**src/rtl/multicycle_controller.sv**
```systemverilog
// Multicycle RV32I sequencer: FSM, ALU decoder, retired-instruction counter.
// Optional illegal-opcode trap state enabled by defining ILLEGAL_TRAP_EN.

module aludec (
  input  logic       opb5,
  input  logic [2:0] funct3,
  input  logic       funct7b5,
  input  logic [1:0] aluop,
  output logic [2:0] alucontrol
);

  logic rtype_sub;

  assign rtype_sub = funct7b5 & opb5;

  // Map ALUOp and function fields onto an ALU operation
  always_comb begin
    alucontrol = 3'b000;
    unique case (aluop)
      2'b00: alucontrol = 3'b000;
      2'b01: alucontrol = 3'b001;
      default: begin
        unique case (funct3)
          3'b000:  alucontrol = rtype_sub ? 3'b001 : 3'b000;
          3'b010:  alucontrol = 3'b101;
          3'b110:  alucontrol = 3'b011;
          3'b111:  alucontrol = 3'b010;
          default: alucontrol = 3'b000;
        endcase
      end
    endcase
  end

endmodule

module multicycle_controller #(
  parameter int INSTRET_W = 32
) (
  input  logic                 clk,
  input  logic                 reset_n,
  input  logic [6:0]           op,
  input  logic [2:0]           funct3,
  input  logic                 funct7b5,
  input  logic                 Zero,
  input  logic                 mem_ready,
  output logic                 mem_req,
  output logic                 AdrSrc,
  output logic                 IRWrite,
  output logic                 PCWrite,
  output logic                 RegWrite,
  output logic                 MemWrite,
  output logic [1:0]           ALUSrcA,
  output logic [1:0]           ALUSrcB,
  output logic [1:0]           ResultSrc,
  output logic [1:0]           ImmSrc,
  output logic [2:0]           ALUControl,
  output logic [INSTRET_W-1:0] instret,
  output logic                 illegal
);

  typedef enum logic [3:0] {
    FETCH,
    DECODE,
    MEMADR,
    MEMREAD,
    MEMWB,
    MEMWRITE,
    EXECUTER,
    EXECUTEI,
    ALUWB,
    BEQ,
    JAL,
    TRAP
  } state_t;

  state_t state, state_n;

  logic       is_lw;
  logic       is_sw;
  logic       is_r;
  logic       is_i;
  logic       is_beq;
  logic       is_jal;
  logic       pcupdate;
  logic       branch;
  logic [1:0] aluop;
  logic       retire;

  assign is_lw  = (op == 7'b0000011);
  assign is_sw  = (op == 7'b0100011);
  assign is_r   = (op == 7'b0110011);
  assign is_i   = (op == 7'b0010011);
  assign is_beq = (op == 7'b1100011);
  assign is_jal = (op == 7'b1101111);

  // State register
  always_ff @(posedge clk or negedge reset_n) begin
    if (!reset_n) state <= FETCH;
    else          state <= state_n;
  end

  // Next-state logic; memory states hold until mem_ready
  always_comb begin
    state_n = state;
    unique case (state)
      FETCH:    if (mem_ready) state_n = DECODE;
      DECODE: begin
        unique case (1'b1)
          is_lw:   state_n = MEMADR;
          is_sw:   state_n = MEMADR;
          is_r:    state_n = EXECUTER;
          is_i:    state_n = EXECUTEI;
          is_beq:  state_n = BEQ;
          is_jal:  state_n = JAL;
`ifdef ILLEGAL_TRAP_EN
          default: state_n = TRAP;
`else
          default: state_n = FETCH;
`endif
        endcase
      end
      MEMADR:   state_n = is_lw ? MEMREAD : MEMWRITE;
      MEMREAD:  if (mem_ready) state_n = MEMWB;
      MEMWB:    state_n = FETCH;
      MEMWRITE: if (mem_ready) state_n = FETCH;
      EXECUTER: state_n = ALUWB;
      EXECUTEI: state_n = ALUWB;
      ALUWB:    state_n = FETCH;
      BEQ:      state_n = FETCH;
      JAL:      state_n = ALUWB;
      TRAP:     state_n = TRAP;
      default:  state_n = FETCH;
    endcase
  end

  // Per-state datapath selects and enables
  always_comb begin
    mem_req   = 1'b0;
    AdrSrc    = 1'b0;
    IRWrite   = 1'b0;
    pcupdate  = 1'b0;
    branch    = 1'b0;
    RegWrite  = 1'b0;
    MemWrite  = 1'b0;
    ALUSrcA   = 2'b00;
    ALUSrcB   = 2'b00;
    ResultSrc = 2'b00;
    aluop     = 2'b00;
    unique case (state)
      FETCH: begin
        mem_req   = 1'b1;
        ALUSrcB   = 2'b10;
        ResultSrc = 2'b10;
        IRWrite   = mem_ready;
        pcupdate  = mem_ready;
      end
      DECODE: begin
        ALUSrcA = 2'b01;
        ALUSrcB = 2'b01;
      end
      MEMADR: begin
        ALUSrcA = 2'b10;
        ALUSrcB = 2'b01;
      end
      MEMREAD: begin
        mem_req = 1'b1;
        AdrSrc  = 1'b1;
      end
      MEMWB: begin
        ResultSrc = 2'b01;
        RegWrite  = 1'b1;
      end
      MEMWRITE: begin
        mem_req  = 1'b1;
        AdrSrc   = 1'b1;
        MemWrite = 1'b1;
      end
      EXECUTER: begin
        ALUSrcA = 2'b10;
        aluop   = 2'b10;
      end
      EXECUTEI: begin
        ALUSrcA = 2'b10;
        ALUSrcB = 2'b01;
        aluop   = 2'b10;
      end
      ALUWB: begin
        RegWrite = 1'b1;
      end
      BEQ: begin
        ALUSrcA = 2'b10;
        aluop   = 2'b01;
        branch  = 1'b1;
      end
      JAL: begin
        ALUSrcA  = 2'b01;
        ALUSrcB  = 2'b10;
        pcupdate = 1'b1;
      end
      default: begin
        mem_req = 1'b0;
      end
    endcase
  end

  assign PCWrite = pcupdate | (branch & Zero);

  // Immediate format depends only on the opcode
  always_comb begin
    ImmSrc = 2'b00;
    unique case (1'b1)
      is_sw:   ImmSrc = 2'b01;
      is_beq:  ImmSrc = 2'b10;
      is_jal:  ImmSrc = 2'b11;
      default: ImmSrc = 2'b00;
    endcase
  end

  aludec u_aludec (
    .opb5       (op[5]),
    .funct3     (funct3),
    .funct7b5   (funct7b5),
    .aluop      (aluop),
    .alucontrol (ALUControl)
  );

  assign retire = (state == MEMWB) |
                  (state == ALUWB) |
                  (state == BEQ) |
                  ((state == MEMWRITE) & mem_ready);

  // Retired-instruction counter, wraps silently
  always_ff @(posedge clk or negedge reset_n) begin
    if (!reset_n)    instret <= '0;
    else if (retire) instret <= instret + 1'b1;
  end

`ifdef ILLEGAL_TRAP_EN
  assign illegal = (state == TRAP);
`else
  assign illegal = 1'b0;
`endif

endmodule

```
**config.mk**
```make
export PLATFORM = asap7
export DESIGN_NAME = multicycle_controller
export DESIGN_NICKNAME = d
export VERILOG_FILES = /design/src/rtl/multicycle_controller.sv
export SDC_FILE = /design/constraint.sdc
export NUM_CORES = 1
export LEC_CHECK = 0
export BUFFER_PORTS_ARGS = -buffer_cell BUFx2_ASAP7_75t_R
export CORE_MARGIN = 1.5
export CORE_UTILIZATION = 40
export CORNER = WC
export DETAILED_ROUTE_END_ITERATION = 8
export PLACE_DENSITY_LB_ADDON = 0.2
export SYNTH_ARGS = -nofsm -noshare
export SYNTH_HDL_FRONTEND = slang
export SYNTH_SLANG_ARGS = --single-unit
```
**constraint.sdc**
```tcl
# times in ps, capacitances in fF
create_clock -name clk -period 1415 [get_ports clk]
set_clock_uncertainty 20 [all_clocks]
set_input_delay 70.75 -clock clk [delete_from_list [all_inputs] [get_ports clk]]
set_output_delay 70.75 -clock clk [all_outputs]
set_load 5 [all_outputs]
```
**asap7_excerpts/config.mk**
```make
# Excerpt of asap7/config.mk
# A value set with ?= is a default, which the design's own settings replace.
export DONT_USE_CELLS          = *x1p*_ASAP7* *xp*_ASAP7*
export DONT_USE_CELLS          += SDF* ICG*
export IO_PLACER_H             ?= M4
export IO_PLACER_V             ?= M5
export PLACE_DENSITY ?= 0.60
export MIN_ROUTING_LAYER       ?= M2
export MIN_CLK_ROUTING_LAYER   ?= M4
export MAX_ROUTING_LAYER       ?= M7
```
**asap7_excerpts/tech.lef**
```lef
# Excerpt of asap7/lef/asap7_tech_1x_201209.lef
LAYER M1
  TYPE ROUTING ;
  DIRECTION VERTICAL ;
  PITCH 0.036 ;
  WIDTH 0.018 ;
END M1
LAYER M2
  TYPE ROUTING ;
  DIRECTION HORIZONTAL ;
  WIDTH 0.018 ;
  PITCH 0.045 0.036 ;
END M2
LAYER M3
  TYPE ROUTING ;
  DIRECTION VERTICAL ;
  PITCH 0.036 ;
  WIDTH 0.018 ;
END M3
LAYER M4
  TYPE ROUTING ;
  DIRECTION HORIZONTAL ;
  PITCH 0.048 ;
  WIDTH 0.024 ;
END M4
LAYER M5
  TYPE ROUTING ;
  DIRECTION VERTICAL ;
  PITCH 0.048 ;
  WIDTH 0.024 ;
END M5
LAYER M6
  TYPE ROUTING ;
  DIRECTION HORIZONTAL ;
  PITCH 0.064 ;
  WIDTH 0.032 ;
END M6
LAYER M7
  TYPE ROUTING ;
  DIRECTION VERTICAL ;
  PITCH 0.064 ;
  WIDTH 0.032 ;
  TYPE ROUTING ;
  DIRECTION VERTICAL ;
END M7
# Excerpt of asap7/lef/asap7sc7p5t_28_R_1x_220121a.lef
SITE asap7sc7p5t
  CLASS CORE ;
  SIZE 0.054 BY 0.270 ;
END asap7sc7p5t
```
**asap7_excerpts/setRC.tcl**
```tcl
# Excerpt of asap7/setRC.tcl
# Resistance in kohm and capacitance in fF, per um of wire. Final timing uses extracted values instead.
set_layer_rc -layer M2 -resistance 4.62311E-02 -capacitance 1.84542E-01
set_layer_rc -layer M3 -resistance 3.63251E-02 -capacitance 1.53955E-01
set_layer_rc -layer M4 -resistance 2.03083E-02 -capacitance 1.89434E-01
set_layer_rc -layer M5 -resistance 1.93005E-02 -capacitance 1.71593E-01
set_layer_rc -layer M6 -resistance 1.18619E-02 -capacitance 1.76146E-01
set_layer_rc -layer M7 -resistance 1.25311E-02 -capacitance 1.47030E-01
set_wire_rc -signal -resistance 3.23151E-02 -capacitance 1.73323E-01
set_wire_rc -clock -resistance 5.13971E-02 -capacitance 1.44549E-01
```
**asap7_excerpts/cells.lib**
```liberty
/* Parts of the Liberty data used for synthesis and timing (excerpt, values as in the source).
   Cells: for some kinds of gate, the type with the most total area after synthesis of run 1. Some
   cells of the worst setup path after synthesis of run 1 are included. Some of that path's arcs
   have their delay table, with only the index points near the path's slews and loads. Of an arc's
   conditions, only those that set its delay on the path are kept. Further tables are examples, with
   their first few index points only. Units and nominal conditions, the same in each file, are given
   once. Other cells, attributes and tables are omitted. */
/* asap7/lib/NLDM/asap7sc7p5t_INVBUF_RVT_SS_nldm_220122.lib.gz */
library (asap7sc7p5t_INVBUF_RVT_SS_nldm_211120) {
  delay_model : table_lookup;
  capacitive_load_unit (1,ff);
  leakage_power_unit : "1pW";
  time_unit : "1ps";
  voltage_unit : "1V";
  nom_temperature : 100;
  nom_voltage : 0.63;
  operating_conditions (PVT_0P63V_100C) {
    process : 1;
    temperature : 100;
    voltage : 0.63;
  }
  lu_table_template (delay_template_7x7_x1) {
    variable_1 : input_net_transition;
    variable_2 : total_output_net_capacitance;
  }
  cell (BUFx6f_ASAP7_75t_R) {
    area : 0.1458;
    pin (Y) {
      direction : output;
      function : "A";
      timing () {
        related_pin : "A";
        timing_sense : positive_unate;
        timing_type : combinational;
        cell_rise (delay_template_7x7_x1) {
          index_1 ("20, 40");
          index_2 ("2.88, 5.76");
          values ( \
            "26.0903, 29.8465", \
            "32.6793, 36.4116" \
          );
        }
      }
    }
    pin (A) {
      direction : input;
      capacitance : 1.11924;
      rise_capacitance : 1.11924;
      fall_capacitance : 1.11802;
    }
  }
  cell (INVx1_ASAP7_75t_R) {
    area : 0.04374;
    leakage_power () {
      value : 707.158;
    }
    pin (Y) {
      direction : output;
      function : "!A";
    }
    pin (A) {
      direction : input;
      capacitance : 0.578766;
      rise_capacitance : 0.578766;
      fall_capacitance : 0.578112;
    }
  }
}
/* asap7/lib/NLDM/asap7sc7p5t_SEQ_RVT_SS_nldm_220123.lib */
library (asap7sc7p5t_SEQ_RVT_SS_nldm_220123) {
  lu_table_template (delay_template_7x7) {
    variable_1 : input_net_transition;
    variable_2 : total_output_net_capacitance;
  }
  power_lut_template (passive_power_template_7x1) {
    variable_1 : input_transition_time;
  }
  cell (DFFASRHQNx1_ASAP7_75t_R) {
    area : 0.37908;
    leakage_power () {
      value : 4004.39;
    }
    pin (QN) {
      direction : output;
      function : "IQN";
      timing () {
        related_pin : "CLK";
        timing_sense : non_unate;
        timing_type : rising_edge;
        cell_fall (delay_template_7x7) {
          index_1 ("5, 10");
          index_2 ("1.44, 2.88, 5.76");
          values ( \
            "89.6984, 103.894, 124.444", \
            "91.5516, 105.75, 126.286" \
          );
        }
      }
    }
    pin (CLK) {
      direction : input;
      capacitance : 0.433982;
      rise_capacitance : 0.433982;
      fall_capacitance : 0.433396;
      internal_power () {
        when : "(!D * !RESETN * !SETN * !QN)";
        rise_power (passive_power_template_7x1) {
          index_1 ("5, 10");
          values ( \
            "0.212268, 0.210696" \
          );
        }
      }
    }
    pin (D) {
      direction : input;
      capacitance : 0.527811;
      rise_capacitance : 0.527811;
      fall_capacitance : 0.521693;
    }
    pin (RESETN) {
      direction : input;
      capacitance : 0.704025;
      rise_capacitance : 0.704025;
      fall_capacitance : 0.701066;
    }
    pin (SETN) {
      direction : input;
      capacitance : 1.02641;
      rise_capacitance : 1.02641;
      fall_capacitance : 1.0259;
    }
    ff (IQN,IQNN) {
      clear : "!SETN";
      clocked_on : "CLK";
      next_state : "!D";
      preset : "!RESETN";
    }
  }
}
/* asap7/lib/NLDM/asap7sc7p5t_SIMPLE_RVT_SS_nldm_211120.lib.gz */
library (asap7sc7p5t_SIMPLE_RVT_SS_nldm_211120) {
  lu_table_template (delay_template_7x7_x1) {
    variable_1 : input_net_transition;
    variable_2 : total_output_net_capacitance;
  }
  power_lut_template (power_template_7x7_x1) {
    variable_1 : input_transition_time;
    variable_2 : total_output_net_capacitance;
  }
  cell (AND2x2_ASAP7_75t_R) {
    area : 0.08748;
    leakage_power () {
      value : 2258.46;
    }
    pin (Y) {
      direction : output;
      function : "(A * B)";
    }
    pin (A) {
      direction : input;
      capacitance : 0.447496;
      rise_capacitance : 0.447496;
      fall_capacitance : 0.437154;
    }
    pin (B) {
      direction : input;
      capacitance : 0.490388;
      rise_capacitance : 0.489888;
      fall_capacitance : 0.490388;
    }
  }
  cell (AND5x1_ASAP7_75t_R) {
    area : 0.11664;
    pin (Y) {
      direction : output;
      function : "(A * B * C * D * E)";
      timing () {
        related_pin : "D";
        timing_sense : positive_unate;
        timing_type : combinational;
        cell_rise (delay_template_7x7_x1) {
          index_1 ("10, 20");
          index_2 ("5.76, 11.52");
          values ( \
            "92.2063, 129.976", \
            "94.3421, 132.114" \
          );
        }
      }
    }
    pin (A) {
      direction : input;
      capacitance : 0.481024;
      rise_capacitance : 0.479277;
      fall_capacitance : 0.481024;
    }
    pin (B) {
      direction : input;
      capacitance : 0.433086;
      rise_capacitance : 0.433086;
      fall_capacitance : 0.423627;
    }
    pin (C) {
      direction : input;
      capacitance : 0.431762;
      rise_capacitance : 0.431762;
      fall_capacitance : 0.420615;
    }
    pin (D) {
      direction : input;
      capacitance : 0.431474;
      rise_capacitance : 0.431474;
      fall_capacitance : 0.420947;
    }
    pin (E) {
      direction : input;
      capacitance : 0.469494;
      rise_capacitance : 0.469494;
      fall_capacitance : 0.456673;
    }
  }
  cell (OR3x1_ASAP7_75t_R) {
    area : 0.08748;
    leakage_power () {
      value : 1201.74;
    }
    pin (Y) {
      direction : output;
      function : "(A) + (B) + (C)";
    }
    pin (A) {
      direction : input;
      capacitance : 0.549179;
      rise_capacitance : 0.549179;
      fall_capacitance : 0.548439;
    }
    pin (B) {
      direction : input;
      capacitance : 0.510903;
      rise_capacitance : 0.504309;
      fall_capacitance : 0.510903;
    }
    pin (C) {
      direction : input;
      capacitance : 0.511424;
      rise_capacitance : 0.50249;
      fall_capacitance : 0.511424;
    }
  }
  cell (OR4x2_ASAP7_75t_R) {
    area : 0.11664;
    pin (Y) {
      direction : output;
      function : "(A) + (B) + (C) + (D)";
      timing () {
        related_pin : "C";
        timing_sense : positive_unate;
        timing_type : combinational;
        cell_fall (delay_template_7x7_x1) {
          index_1 ("10, 20");
          index_2 ("2.88, 5.76");
          values ( \
            "77.8912, 89.338", \
            "79.7931, 91.2368" \
          );
        }
      }
    }
    pin (A) {
      direction : input;
      capacitance : 0.552405;
      rise_capacitance : 0.552405;
      fall_capacitance : 0.549539;
    }
    pin (B) {
      direction : input;
      capacitance : 0.507768;
      rise_capacitance : 0.502004;
      fall_capacitance : 0.507768;
    }
    pin (C) {
      direction : input;
      capacitance : 0.505396;
      rise_capacitance : 0.498599;
      fall_capacitance : 0.505396;
    }
    pin (D) {
      direction : input;
      capacitance : 0.523285;
      rise_capacitance : 0.51394;
      fall_capacitance : 0.523285;
    }
  }
  cell (XNOR2x1_ASAP7_75t_R) {
    area : 0.17496;
    pin (Y) {
      direction : output;
      function : "(A * B) + (!A * !B)";
      timing () {
        related_pin : "B";
        timing_sense : positive_unate;
        timing_type : combinational;
        when : "A";
        cell_rise (delay_template_7x7_x1) {
          index_1 ("20, 40");
          index_2 ("0.72, 1.44");
          values ( \
            "31.7014, 34.9456", \
            "36.5161, 39.725" \
          );
        }
      }
    }
    pin (A) {
      direction : input;
      capacitance : 1.3931;
      rise_capacitance : 1.38115;
      fall_capacitance : 1.3931;
    }
    pin (B) {
      direction : input;
      capacitance : 1.40192;
      rise_capacitance : 1.39616;
      fall_capacitance : 1.40192;
    }
  }
  cell (XNOR2x2_ASAP7_75t_R) {
    area : 0.16038;
    leakage_power () {
      value : 3279.96;
    }
    pin (Y) {
      direction : output;
      function : "(A * B) + (!A * !B)";
      internal_power () {
        related_pin : "B";
        when : "!A";
        rise_power (power_template_7x7_x1) {
          index_1 ("5, 10");
          index_2 ("1.44, 2.88");
          values ( \
            "0.379542, 0.384957", \
            "0.376069, 0.38137" \
          );
        }
      }
    }
    pin (A) {
      direction : input;
      capacitance : 0.902191;
      rise_capacitance : 0.901377;
      fall_capacitance : 0.902191;
    }
    pin (B) {
      direction : input;
      capacitance : 0.858791;
      rise_capacitance : 0.858791;
      fall_capacitance : 0.773648;
    }
  }
}
```
# Word-level counts from Yosys, hierarchy flattened
# Index checks and enable logic that the tools add are counted.
dict set report totals {
  register_bits 36
  latch_bits 0
  mem_bits_rw 0
  romBits 0
  output_inout_bits 50
  word_cells 69
  mem_count 0
}
dict set report classes {
  n_addsub 1
  multipliers 0
  div_mod_pow 0
  magnitude_cmp 0
  eq_ne 24
  shift 0
  mux 21
  bitwise 7
  n_reduce_logical 14
}
# cell count
set op_table {}
lappend op_table {{$add 32x1->32 const B} 1}
lappend op_table {{$pmux 4 s7} 1}
lappend op_table {{$pmux 4 s5} 1}
lappend op_table {{$eq 4x3->1 const B} 4}
lappend op_table {{$eq 4x4->1 const B} 4}
lappend op_table {{$pmux 2 s2} 4}
lappend op_table {{$eq 7x6->1 const B} 2}
lappend op_table {{$eq 7x7->1 const B} 2}
lappend op_table {{$mux 4} 3}
lappend op_table {{$pmux 3 s4} 1}
lappend op_table {{$reduce_or 2->1} 6}
lappend op_table {{$reduce_or 3->1} 3}
lappend op_table {{$eq 4x2->1 const B} 2}
lappend op_table {{$eq 7x2->1 const B} 1}
lappend op_table {{$eq 7x5->1 const B} 1}
lappend op_table {{$mux 1} 7}
lappend op_table {{$eq 3x3->1 const B} 2}
lappend op_table {{$ne 2x2->1 const B} 3}
lappend op_table {{$pmux 2 s3} 1}
lappend op_table {{$pmux 3 s2} 1}
lappend op_table {{$eq 4x1->1 const B} 1}
lappend op_table {{$logic_not 4->1} 1}
lappend op_table {{$or 1x1->1} 4}
lappend op_table {{$reduce_or 4->1} 1}
lappend op_table {{other kinds (8)} 10}

# Depth between registers and ports, before layout
# Gate-level depths: netlist of run 1.
dict set report depth {
  depth_word 5
  ltp_mapped 7
}

# Modules after synthesis
# Synthesis of run 1 repeated with hierarchy kept, for this count alone.
dict set report hier_totals {
  cells_unflattened 244
  hier_area_um2 33.344
}
# module instances cells_per_inst area_per_inst_um2 seq_area_each_um2
set modules_own_cells {}
lappend modules_own_cells {multicycle_controller 1 235 32.615 13.647}
lappend modules_own_cells {aludec 1 9 0.729 0.000}

# Worst setup path before layout of run 1
# No wires, ideal clock.
dict set report synth_path {
  path_type {register to register}
  startpoint {reg instret[0]}
  endpoint {reg instret[29]}
  setup_time_ps 39.4
  arrival_ps 449.2
  required_time_ps 1355.6
  setup_slack_ps 906.4
  path_stages_with_launch 8
  path_buffers 2
  path_cell_list {DFFASRHQNx1 -> OR4x1 -> BUFx6f -> OR4x2 -> NOR3x2 -> BUFx6f -> AND5x1 -> XNOR2x1}
}
dict set report synth_between {
  elab_chain_len 1
}
# item line
set synth_lines {}
lappend synth_lines {{from (decl)} 57} ;# output logic [INSTRET_W-1:0] instret,
lappend synth_lines {{from (signal assigned)} 235} ;# else if (retire) instret <= instret + 1'b1;
lappend synth_lines {{$add 32x1->32} 235}
# Every way passes these cells.
# A chain may end at the register's enable or synchronous reset.

# Final worst setup path of run 1
dict set report layout_path {
  startpoint {reg state[1]}
  endpoint {out PCWrite}
}
dict set report layout_between {
  elab_chain_len 4
}
# item line
set layout_lines {}
lappend layout_lines {{from (decl)} 76} ;# state_t state, state_n;
lappend layout_lines {{from (signal assigned)} 99} ;# else state <= state_n;
lappend layout_lines {{$eq 4x4->1} 149} ;# unique case (state)
lappend layout_lines {{$mux 1} 149}
lappend layout_lines {{$and 1x1->1} 206} ;# assign PCWrite = pcupdate | (branch & Zero);
lappend layout_lines {{$or 1x1->1 (*)} 206}
lappend layout_lines {{to (decl)} 49} ;# output logic PCWrite,
# Every way passes the cells marked *; elsewhere a longest branch is shown, timed or not.

# Cells and area after synthesis of run 1, for the excerpt's cell types
# cell count area_um2
set synth_cells_by_type {}
lappend synth_cells_by_type {DFFASRHQNx1 36 13.647}
lappend synth_cells_by_type {XNOR2x2 26 4.170}
lappend synth_cells_by_type {INVx1 47 2.056}
lappend synth_cells_by_type {OR3x1 19 1.662}
lappend synth_cells_by_type {AND2x2 16 1.400}
lappend synth_cells_by_type {AND5x1 8 0.933}
lappend synth_cells_by_type {XNOR2x1 5 0.875}
lappend synth_cells_by_type {OR4x2 4 0.467}
lappend synth_cells_by_type {BUFx6f 3 0.437}
lappend synth_cells_by_type {{other types (27)} 105 10.702}
lappend synth_cells_by_type {{all cells} 269 36.348}

# Cell delays on the worst setup path before layout of run 1
# No wires, ideal clock.
dict set report synth_launch {
  path_type {register to register}
  launch_clock_arrival_ps 0.0
}
# cell arc edges input_transition_ps fanout load_cap_fF cell_delay_ps out_arrival_ps
set synth_path_arcs {}
lappend synth_path_arcs {DFFASRHQNx1 CLK->QN rise->fall 0.0 5 3.13 103.8 103.8}
lappend synth_path_arcs {OR4x1 A->Y fall->fall 62.4 1 1.12 66.4 170.2}
lappend synth_path_arcs {BUFx6f A->Y fall->fall 27.4 8 4.92 33.7 204.0}
lappend synth_path_arcs {OR4x2 C->Y fall->fall 15.9 5 4.65 86.0 290.0}
lappend synth_path_arcs {NOR3x2 C->Y fall->rise 45.2 2 1.55 26.6 316.6}
lappend synth_path_arcs {BUFx6f A->Y rise->rise 33.2 10 4.70 32.8 349.4}
lappend synth_path_arcs {AND5x1 D->Y rise->rise 18.0 1 1.40 65.3 414.7}
lappend synth_path_arcs {XNOR2x1 B->Y rise->rise 34.9 1 0.53 34.4 449.2}
dict set report synth_path_end {
  arrival_ps 449.2
  required_time_ps 1355.6
  setup_slack_ps 906.4
}

==> results of run 1 <==
[power by group through the flow]
stage	sequential (mW)	combinational [mW]	clock [mW]
2_1_floorplan	0.0255	0.0358	0
3_3_place_gp	0.0281	0.0416	0
3_5_place_dp	0.0281	0.0417	0
4_1_cts	0.0275	0.0418	0.0139
5_1_grt	0.0279	0.0435	0.0146
6_report	0.0275	0.0413	0.0137
[registers in the layout, summed over array words and instances, names as in the netlist]
register and flops:
state 4, instret 32
[cell type report]
cell class                      count  area [µm²]  share of cell area, %
Inverter                           48        2.11                   4.83
Multi-Input combinational cell    168        19.1                   43.7
Sequential cell                    36        13.6                   31.2
Clock buffer                        7       0.714                   1.63
Timing Repair Buffer               63        4.59                   10.5
Tap cell                           68        1.98                   4.53
Tie cell                           37        1.62                   3.70
[logic make-up after synthesis]
kind of cell / share of synthesized area, %
other: 0.241
DFF: 37.5
buffers and inverters: 9.59
and+or+nand+nor: 28.7
AOI/OAI and AO/OA: 9.63
xor gates and xnor gates: 14.3
[layer usage]
metal / part of all wire [%] / global-route usage [%] / wire length [µm] / up-vias
M3: 46 / 11.1 / 338 / 145
M5: 5.5 / 1.63 / 40 / 0
M7: 0 / 0 / 0 / -
M4: 9.0 / 2.57 / 66 / 48
M1: - / - / - / 1040
M6: 0 / 0 / 0 / 0
M2: 39 / 13.6 / 288 / 1458
[cells in the mapped netlist (2+ instances only)]
cell type and n:
INVx1 47, AND4x1 7, OR4x1 7, OA211x2 7, OR5x1 5, OR5x2 2, XNOR2x1 5, OR4x2 4
BUFx2 10, DFFASRHQNx1 36, AO21x1 10, BUFx6f 3, AND2x2 16, OR3x1 19, NOR3x1 3, OR2x2 3
NAND2x1 5, AOI21x1 2, OAI21x1 3, AND3x1 14, AND5x1 8, XNOR2x2 26, OA21x2 5, NOR2x1 10
[worst paths after layout]
path	cells past startpoint	slack (ps)	endpoint
setup / recovery	6	774	PCWrite
hold / removal	1	11	instret[28]
setup reg to reg	5	873	instret[12]
hold reg to reg	1	65	instret[31]
max in group asynchronous	1	1306	state[1]
min in group clk	3	31	state[0]
[critical path: stages (launching register included)]
cell and delay, ps:
DFFASRHQNx1 192, INVx1 87, AND2x2 56, AO21x1 35, AO21x1 31, AND2x2 29, BUFx2 42
[per-stage QoR]
stage / utilization, % / hold slack [ps] / setup slack (ps)
3_5_place_dp: 49.4 / 67.0 / 865
2_1_floorplan: - / 22.5 / 906
6_report: 50.2 / 10.5 / 774
5_1_grt: 50.2 / 16.3 / 748
3_3_place_gp: 49.4 / 65.7 / 875
4_1_cts: 50.2 / 13.4 / 774
==> metrics, run 1 <==
share of power burned in combinational logic 50.1%; Fmax between 1500 and 2000 MHz; Post-Place Cells between 400 and 500; actual slew at the worst max-slew pin 235 ps; syn avg cell area 0.135 µm²; Sw Pwr between 0.03 and 0.04 mW; row count 34; post-DR vias/cell approximately 6.3; WS Path Type flip-flop to output pin; Critical R2R Launch state[2]; Chip Width roughly 13 µm; hold crit path type input pin to async pin; unique cell type count in the Yosys netlist 36; CP Capture Type output pin; post-CTS setup buffers 0; DIE AREA approximately 160 µm²; RSZ-0062 raised after global routing no; I/O pins 65; post-CTS resize count 0; vias after detailed routing between 2000 and 3000; status complete, no violations; highest net fanout along the worst path 20; Max Slew Vio Count 0; Overall Power just over 0.08 mW; final std cells w/o fill between 400 and 500; Pre-antenna DRT Iters 4; input/output buffers 63; number of max-cap violations 0; CP required about 1300 ps; P_int about 0.047 mW; dpl cell area 43.1 µm²; # clock sinks 36; drt drc 0; area grow syn2layout 20.5%; share of the synthesized area in the top cell type between 30% and 40%; number of global-route vias before repair 2549; Sw Share a little over two fifths; cells after synthesis roughly 270; first-pass GRT wire length approximately 1200 µm; top cells by area, synth DFFASRHQNx1 (38%), XNOR2x2 (11%), INVx1 (5.7%), OR3x1 (4.6%), AND2x2 (3.9%); commonest cells after routing, fill and taps aside BUFx2 (68), INVx1 (47), DFFASRHQNx1 (36), TIEHIx1 (36), XNOR2x2 (26); Seq/Total Area, Yosys a little under two fifths; routed len/inst about 1.7 µm; Num CTS Buffers 5; Clock Latency Late Sink around 77 ps; hold buffers post-CTS 0; top_reg_cell synth DFFASRHQNx1; Initial Util 41.7%; design area around 44 µm²; Max rail drop VDD ~0.46 mV; Worst Path Arrival between 500 and 600 ps; Leakage just under 500 nW; Fillers between 400 and 500; GRT Total Usage 5.89%; DP HPWL 584 µm; Placeable Area slightly below 90 µm²; routability congestion estimate between 0.5 and 0.6; Reg power frac between 30% and 40%; Setup TNS Final 0 ps; Yosys warnings 1; register bit total from synthesis 36; Slew headroom between 20% and 30%; Final ANT Viol Nets 0; Cell Area, Synth around 36 µm²; TritonCTS clock tree done; Die Y ~13 µm; CP Launch Point state[1]; final period utilization around 45%; pwr/cell area between 1500 and 2000 mW/mm²; H-tree levels 2; top cell type by total area after synthesis DFFASRHQNx1; pin count of the biggest net entering global routing 37; commonest non-fill, non-tap cell in the layout BUFx2; CTS Root Buffer Type BUFx2; ant diodes 0; clock slew at reported path FFs about 50 ps; final setup fails 0; clock power share between 10% and 20%; Final Hold Violating Endpoints 0; DRC marker count from the first detailed-route iteration 71; nets@finish between 300 and 400; Synth async-reset ratio 100%; Post-Route WL between 700 and 800 µm; share of cells above drive strength 1 roughly two fifths; Critical Path Source Type flip-flop; post-route minimum period around 640 ps; global route total overflow 0; clk buf depth 2
No activity file was read; power rests on OpenSTA's default activity.
==> run 2, diff against run 1 <==
- clock period: 1415 -> 560 ps (I/O delays scaled with it)
==> run 2 against run 1 <==
Against the previous run:
- non-clock buffer count up 13
- cell area up 2.1%
- power rose to 2.5 times the previous value
- utilization up 1.1 points
- sequential cell count unchanged
==> metrics, run 2 (synthesis results as in run 1) <==
status complete, no violations; final setup fails 0 (unchanged); Placeable Area 87.2 µm² (unchanged); Post-Route WL 785 µm (+7.1%); actual slew at the worst max-slew pin 155 ps (-80.1 ps); DRC marker count from the first detailed-route iteration 52 (-27%); Sw Pwr 0.0906 mW (+160%); number of max-cap violations 0 (unchanged); clock slew at reported path FFs 51 ps (+2 ps); area grow syn2layout 23.0%; commonest non-fill, non-tap cell in the layout BUFx2; post-DR vias/cell 6.36 (+0.93%); clk buf depth 2 (unchanged); Initial Util 41.7% (unchanged); number of global-route vias before repair 2586 (+1.5%); GRT Total Usage 6.13% (+0.24 points); routability congestion estimate 0.525 (+3.8%); Final Hold Violating Endpoints 0 (unchanged); TritonCTS clock tree done; hold crit path type input pin to async pin; Post-Place Cells 428 (+1.9%); global route total overflow 0 (unchanged); CP cell instances BUFx2 -> INVx1 -> AND2x2 -> AO21x1 -> AO21x1 -> AND2x2 -> BUFx2; Largest Register instret; final period utilization between 90% and 100%; pre-CTS setup slack 76.2 ps (-789 ps); share of power burned in combinational logic 53.6% (+3.5 points); CP required 512 ps (-812 ps); Setup TNS Final 0 ps (unchanged); CP Capture Type output pin; Chip Width 12.5 µm (unchanged); Num CTS Buffers 5 (unchanged); Critical Path Source Type flip-flop; nets@finish 387 (+3.5%); CP max-delay cell DFFASRHQNx1; post-layout worst setup margin 23.1 ps (-751 ps); drt drc 0 (unchanged); input/output buffers 63 (unchanged); routed len/inst 1.78 µm (+3.7%); WS Path Type flip-flop to output pin; RSZ-0062 raised after global routing no; Leakage 505 nW (+3.1%); Max rail drop VDD 1.46 mV (+210%); Clock Latency Late Sink 78 ps (about the same); Reg power frac 30.3% (-3.0 points); Slew headroom 51.6% (+25 points); final std cells w/o fill 441 (+3.3%); CTS Root Buffer Type BUFx2; post-CTS resize count 0 (unchanged); ant diodes 0 (unchanged); post-CTS setup buffers 0 (unchanged); Worst Path Arrival 489 ps (-61 ps); Overall Power 0.209 mW (+150%); Fmax ~1900 MHz; I/O pins 65 (unchanged); delay of the slowest cell on the worst path 96 ps (-96 ps); Max Slew Vio Count 0 (unchanged); pwr/cell area 4670 mW/mm² (+150%); commonest cells after routing, fill and taps aside BUFx2 (83), INVx1 (47), DFFASRHQNx1 (36), TIEHIx1 (36), XNOR2x2 (26); max FFs per register 32 (unchanged); highest net fanout along the worst path 17 (-15%); Largest regs instret (32), state (4); share of cells above drive strength 1 41.0% (+2.3 points); DIE AREA 157 µm² (unchanged); P_int 0.118 mW (+150%); DP HPWL 606 µm (+3.7%); Pre-antenna DRT Iters 3 (-1); pin count of the biggest net entering global routing 20 (-46%); row count 34 (unchanged); design area 44.7 µm² (+2.1%); post-route minimum period 537 ps; hold buffers post-CTS 5 (+5); WP buf/inv 3 (+1); # clock sinks 36 (unchanged); Top delay family on crit path buffers and inverters; clock power share 16.0% (-0.6 points); first-pass GRT wire length 1230 µm (+2.6%); Sw Share 43.4% (+0.78 points); vias after detailed routing 2805 (+4.2%); Die Y 12.5 µm (unchanged); H-tree levels 2 (unchanged); Final ANT Viol Nets 0 (unchanged); dpl cell area 43.7 µm² (+1.4%)
[run 2: cell count changes in the layout (fill, tap and decap cells not counted)]
cell,change
BUFx2,+15
BUFx8,-1
[run 2: final timing paths]
| path | start | to | slack (ps) | cells after the start |
|---|---|---|---|---|
| max in group asynchronous | reset_n | instret[15] | 372 | 5 |
| min reg2reg | instret[31] | instret[31] | 64 | 1 |
| min | reset_n | instret[7] | 7 | 4 |
| max | state[0] | PCWrite | 23 | 7 |
| max reg2reg | instret[0] | instret[17] | 73 | 5 |
| min in group clk | mem_ready | state[0] | 7 | 4 |
[run 2: metal layers]
metal  part of all wire (%)  track usage, %  vias up  wire (µm)
M7                        0               0        -          0
M6                        0               0        0          0
M5                      4.6            1.44        0         36
M4                      9.9            2.59       43         78
M3                       46            12.1      155        365
M2                       39            13.8     1540        303
M1                        -               -     1067          -
[run 2: worst min-delay path: stages]
cell,delay [ps]
BUFx2,19
BUFx2,23
BUFx2,23
BUFx2,65
[run 2: cell type report]
type,count,area (µm²)
Tap cell,68,1.98
Timing Repair Buffer,76,5.54
Fill cell,497,42.5
Clock buffer,8,0.685
Inverter,48,2.11
Sequential cell,36,13.6
Multi-Input combinational cell,168,19.1
Tie cell,37,1.62
[run 2: power groups by stage]
stage | registers, mW | logic, mW | clock network (mW)
floorplan | 0.0642 | 0.0900 | 0
global placement | 0.0648 | 0.112 | 0
detailed placement | 0.0651 | 0.112 | 0
CTS | 0.0635 | 0.113 | 0.0338
global route | 0.0640 | 0.117 | 0.0356
finish | 0.0634 | 0.112 | 0.0335
[run 2: metrics by stage]
step	util [%]	hold WS [ps]
2_1_floorplan	-	-20.2
3_3_place_gp	50.1	66.5
3_5_place_dp	50.1	67.3
4_1_cts	51.3	7.70
5_1_grt	51.3	7.44
6_report	51.3	6.88
==> run 3, diff against run 2 <==
==> constraint.sdc (replaced) <==
# times in ps, capacitances in fF
create_clock -name clk -period 560 [get_ports clk]
set_clock_uncertainty 20 [all_clocks]
set_input_delay 84 -clock clk [delete_from_list [all_inputs] [get_ports clk]]
set_output_delay 84 -clock clk [all_outputs]
set_load 5 [all_outputs]
==> run 3 against run 2 <==
Against the previous run:
- register-to-register slack improved by 3 ps
- clock power about the same
- global-route usage barely moved
- count of clock-buffer cells in the layout is the same
- maximum frequency rose by 0.43%
- cell area decreased by 0.39%
- first-iteration DRC count grew 58%
- via count down 0.61%
- non-clock buffer count is 3 lower
- power fell by 0.11%
- critical endpoint is now mem_req
==> metrics, run 3 (synthesis results as in run 1) <==
H-tree levels 2 (unchanged); DR WL M4 80 µm (+2.6%); number of global-route vias before repair 2634 (+1.9%); Post-Route WL 766 µm (-2.4%); M2 Wirelength 291 µm (-4.0%); DRC marker count from the first detailed-route iteration 82 (+58%); Worst Path Arrival 431 ps (-58 ps); pwr/cell area 4690 mW/mm² (+0.28%); multi-input logic area 19.1 µm² (unchanged); commonest cells after routing, fill and taps aside BUFx2 (79), INVx1 (47), DFFASRHQNx1 (36), TIEHIx1 (36), XNOR2x2 (26); Fmax 1870 MHz (+0.43%); status complete, no violations; Die Y 12.5 µm (unchanged); row count 34 (unchanged); Max Slew Vio Count 0 (unchanged); Max rail drop VDD 1.46 mV (+0.22%); area grow syn2layout 22.5%; clk buf depth 2 (unchanged); input/output buffers 63 (unchanged); final period utilization 95.5% (-0.41 points); GRT Total Usage 6.16% (+0.027 points); Reg-to-Reg End instret[17]; Critical R2R Launch instret[0]; commonest non-fill, non-tap cell in the layout BUFx2; Final Hold Violating Endpoints 0 (unchanged); r2r worst-path depth 5 (unchanged); post-DR vias/cell 6.37 (about the same); routability congestion estimate 0.521 (-0.65%); Critical Path Source Type flip-flop; share of cells above drive strength 1 40.5% (-0.48 points); Slew headroom 20.9% (-31 points); Fillers 502 (+1.0%); CTS Root Buffer Type BUFx2; flop2flop setup slack 76 ps (+3 ps); Largest regs instret (32), state (4); I/O pins 65 (unchanged); nets@finish 384 (-0.78%); Initial Util 41.7% (unchanged); # clock sinks 36 (unchanged); vias after detailed routing 2788 (-0.61%); number of max-cap violations 0 (unchanged); max FFs per register 32 (unchanged); clock slew at reported path FFs 51 ps (about the same); actual slew at the worst max-slew pin 253 ps (+98.1 ps); post-route minimum period 535 ps (-2.28 ps); global route total overflow 0 (unchanged); Final ANT Viol Nets 0 (unchanged); Num CTS Buffers 5 (unchanged); routed len/inst 1.75 µm (-1.8%); Leakage 504 nW (-0.14%); Setup TNS Final 0 ps (unchanged); first-pass GRT wire length 1250 µm (+1.3%); Chip Width 12.5 µm (unchanged); Pre-antenna DRT Iters 4 (+1); pin count of the biggest net entering global routing 37 (+85%); final setup fails 0 (unchanged); hold crit path type input pin to async pin; ant diodes 0 (unchanged); highest net fanout along the worst path 16 (-1); WS Path Type flip-flop to output pin; Placeable Area 87.2 µm² (unchanged); DP HPWL 606 µm (unchanged); TritonCTS clock tree done; CP required 456 ps (-56 ps); Largest Register instret; Overall Power 0.209 mW (-0.11%); routed wl M3 363 µm (-0.55%); DIE AREA 157 µm² (unchanged); drt drc 0 (unchanged); Clock Latency Late Sink 77 ps (about the same); DR top layer M5; register area 13.6 µm² (unchanged); RSZ-0062 raised after global routing no; CP Capture Type output pin
## run 3: worst max-delay path, stage by stage (launching register included)
cell	delay [ps]
DFFASRHQNx1	113
BUFx4f	54
XOR2x2	49
OR2x2	36
AO21x1	41
INVx1	17
BUFx2	42
## run 3: layout make-up
cell class / instances / area share [%]
Clock buffer: 8 / 1.54
Sequential cell: 36 / 30.6
Timing Repair Buffer: 73 / 12.0
Inverter: 48 / 4.75
Multi-Input combinational cell: 168 / 42.9
Tap cell: 68 / 4.45
Tie cell: 37 / 3.63
## run 3: stage by stage
step                      instances  setup WS, ps  hold slack, ps  area (µm²)  util (%)
after floorplan                 304          51.4            35.8        37.9         -
after global placement          428          82.5            66.4        43.7      50.1
after detailed placement        428          77.8            66.9        43.7      50.1
after CTS                       436          2.51            28.4        44.4      50.8
after global routing            438          1.74            28.9        44.5      51.1
final                           438          25.3            21.8        44.5      51.1
## run 3: where the power goes
group	total [mW]	internal (mW)	switching (mW)
Clock	0.0332	0.0145	0.0187
Sequential	0.0637	0.0574	0.00627
Combinational	0.112	0.0462	0.0651
## run 3: timing repair
item / CTS / global route
setup buffers: 0 / 2
setup endpoints to repair: 0 / 3
hold buffers: 0 / 0
resized for setup: 0 / 2
## run 3: worst max path at each step
stage                     from     endpoint  slack, ps  depth (start not counted)
floorplan           instret[0]  instret[29]         51                          7
global placement    instret[0]  instret[29]         82                          5
detailed placement  instret[0]  instret[25]         78                          5
CTS                   state[0]      mem_req          3                          6
global route          state[0]      mem_req          2                          6
finish                state[0]      mem_req         25                          6
## run 3: layer usage
metal | track usage, % | vias to the layer above
M7 | 0 | -
M3 | 12.0 | 164
M2 | 13.9 | 1517
M4 | 2.75 | 47
M6 | 0 | 0
M5 | 1.52 | 0
M1 | - | 1060
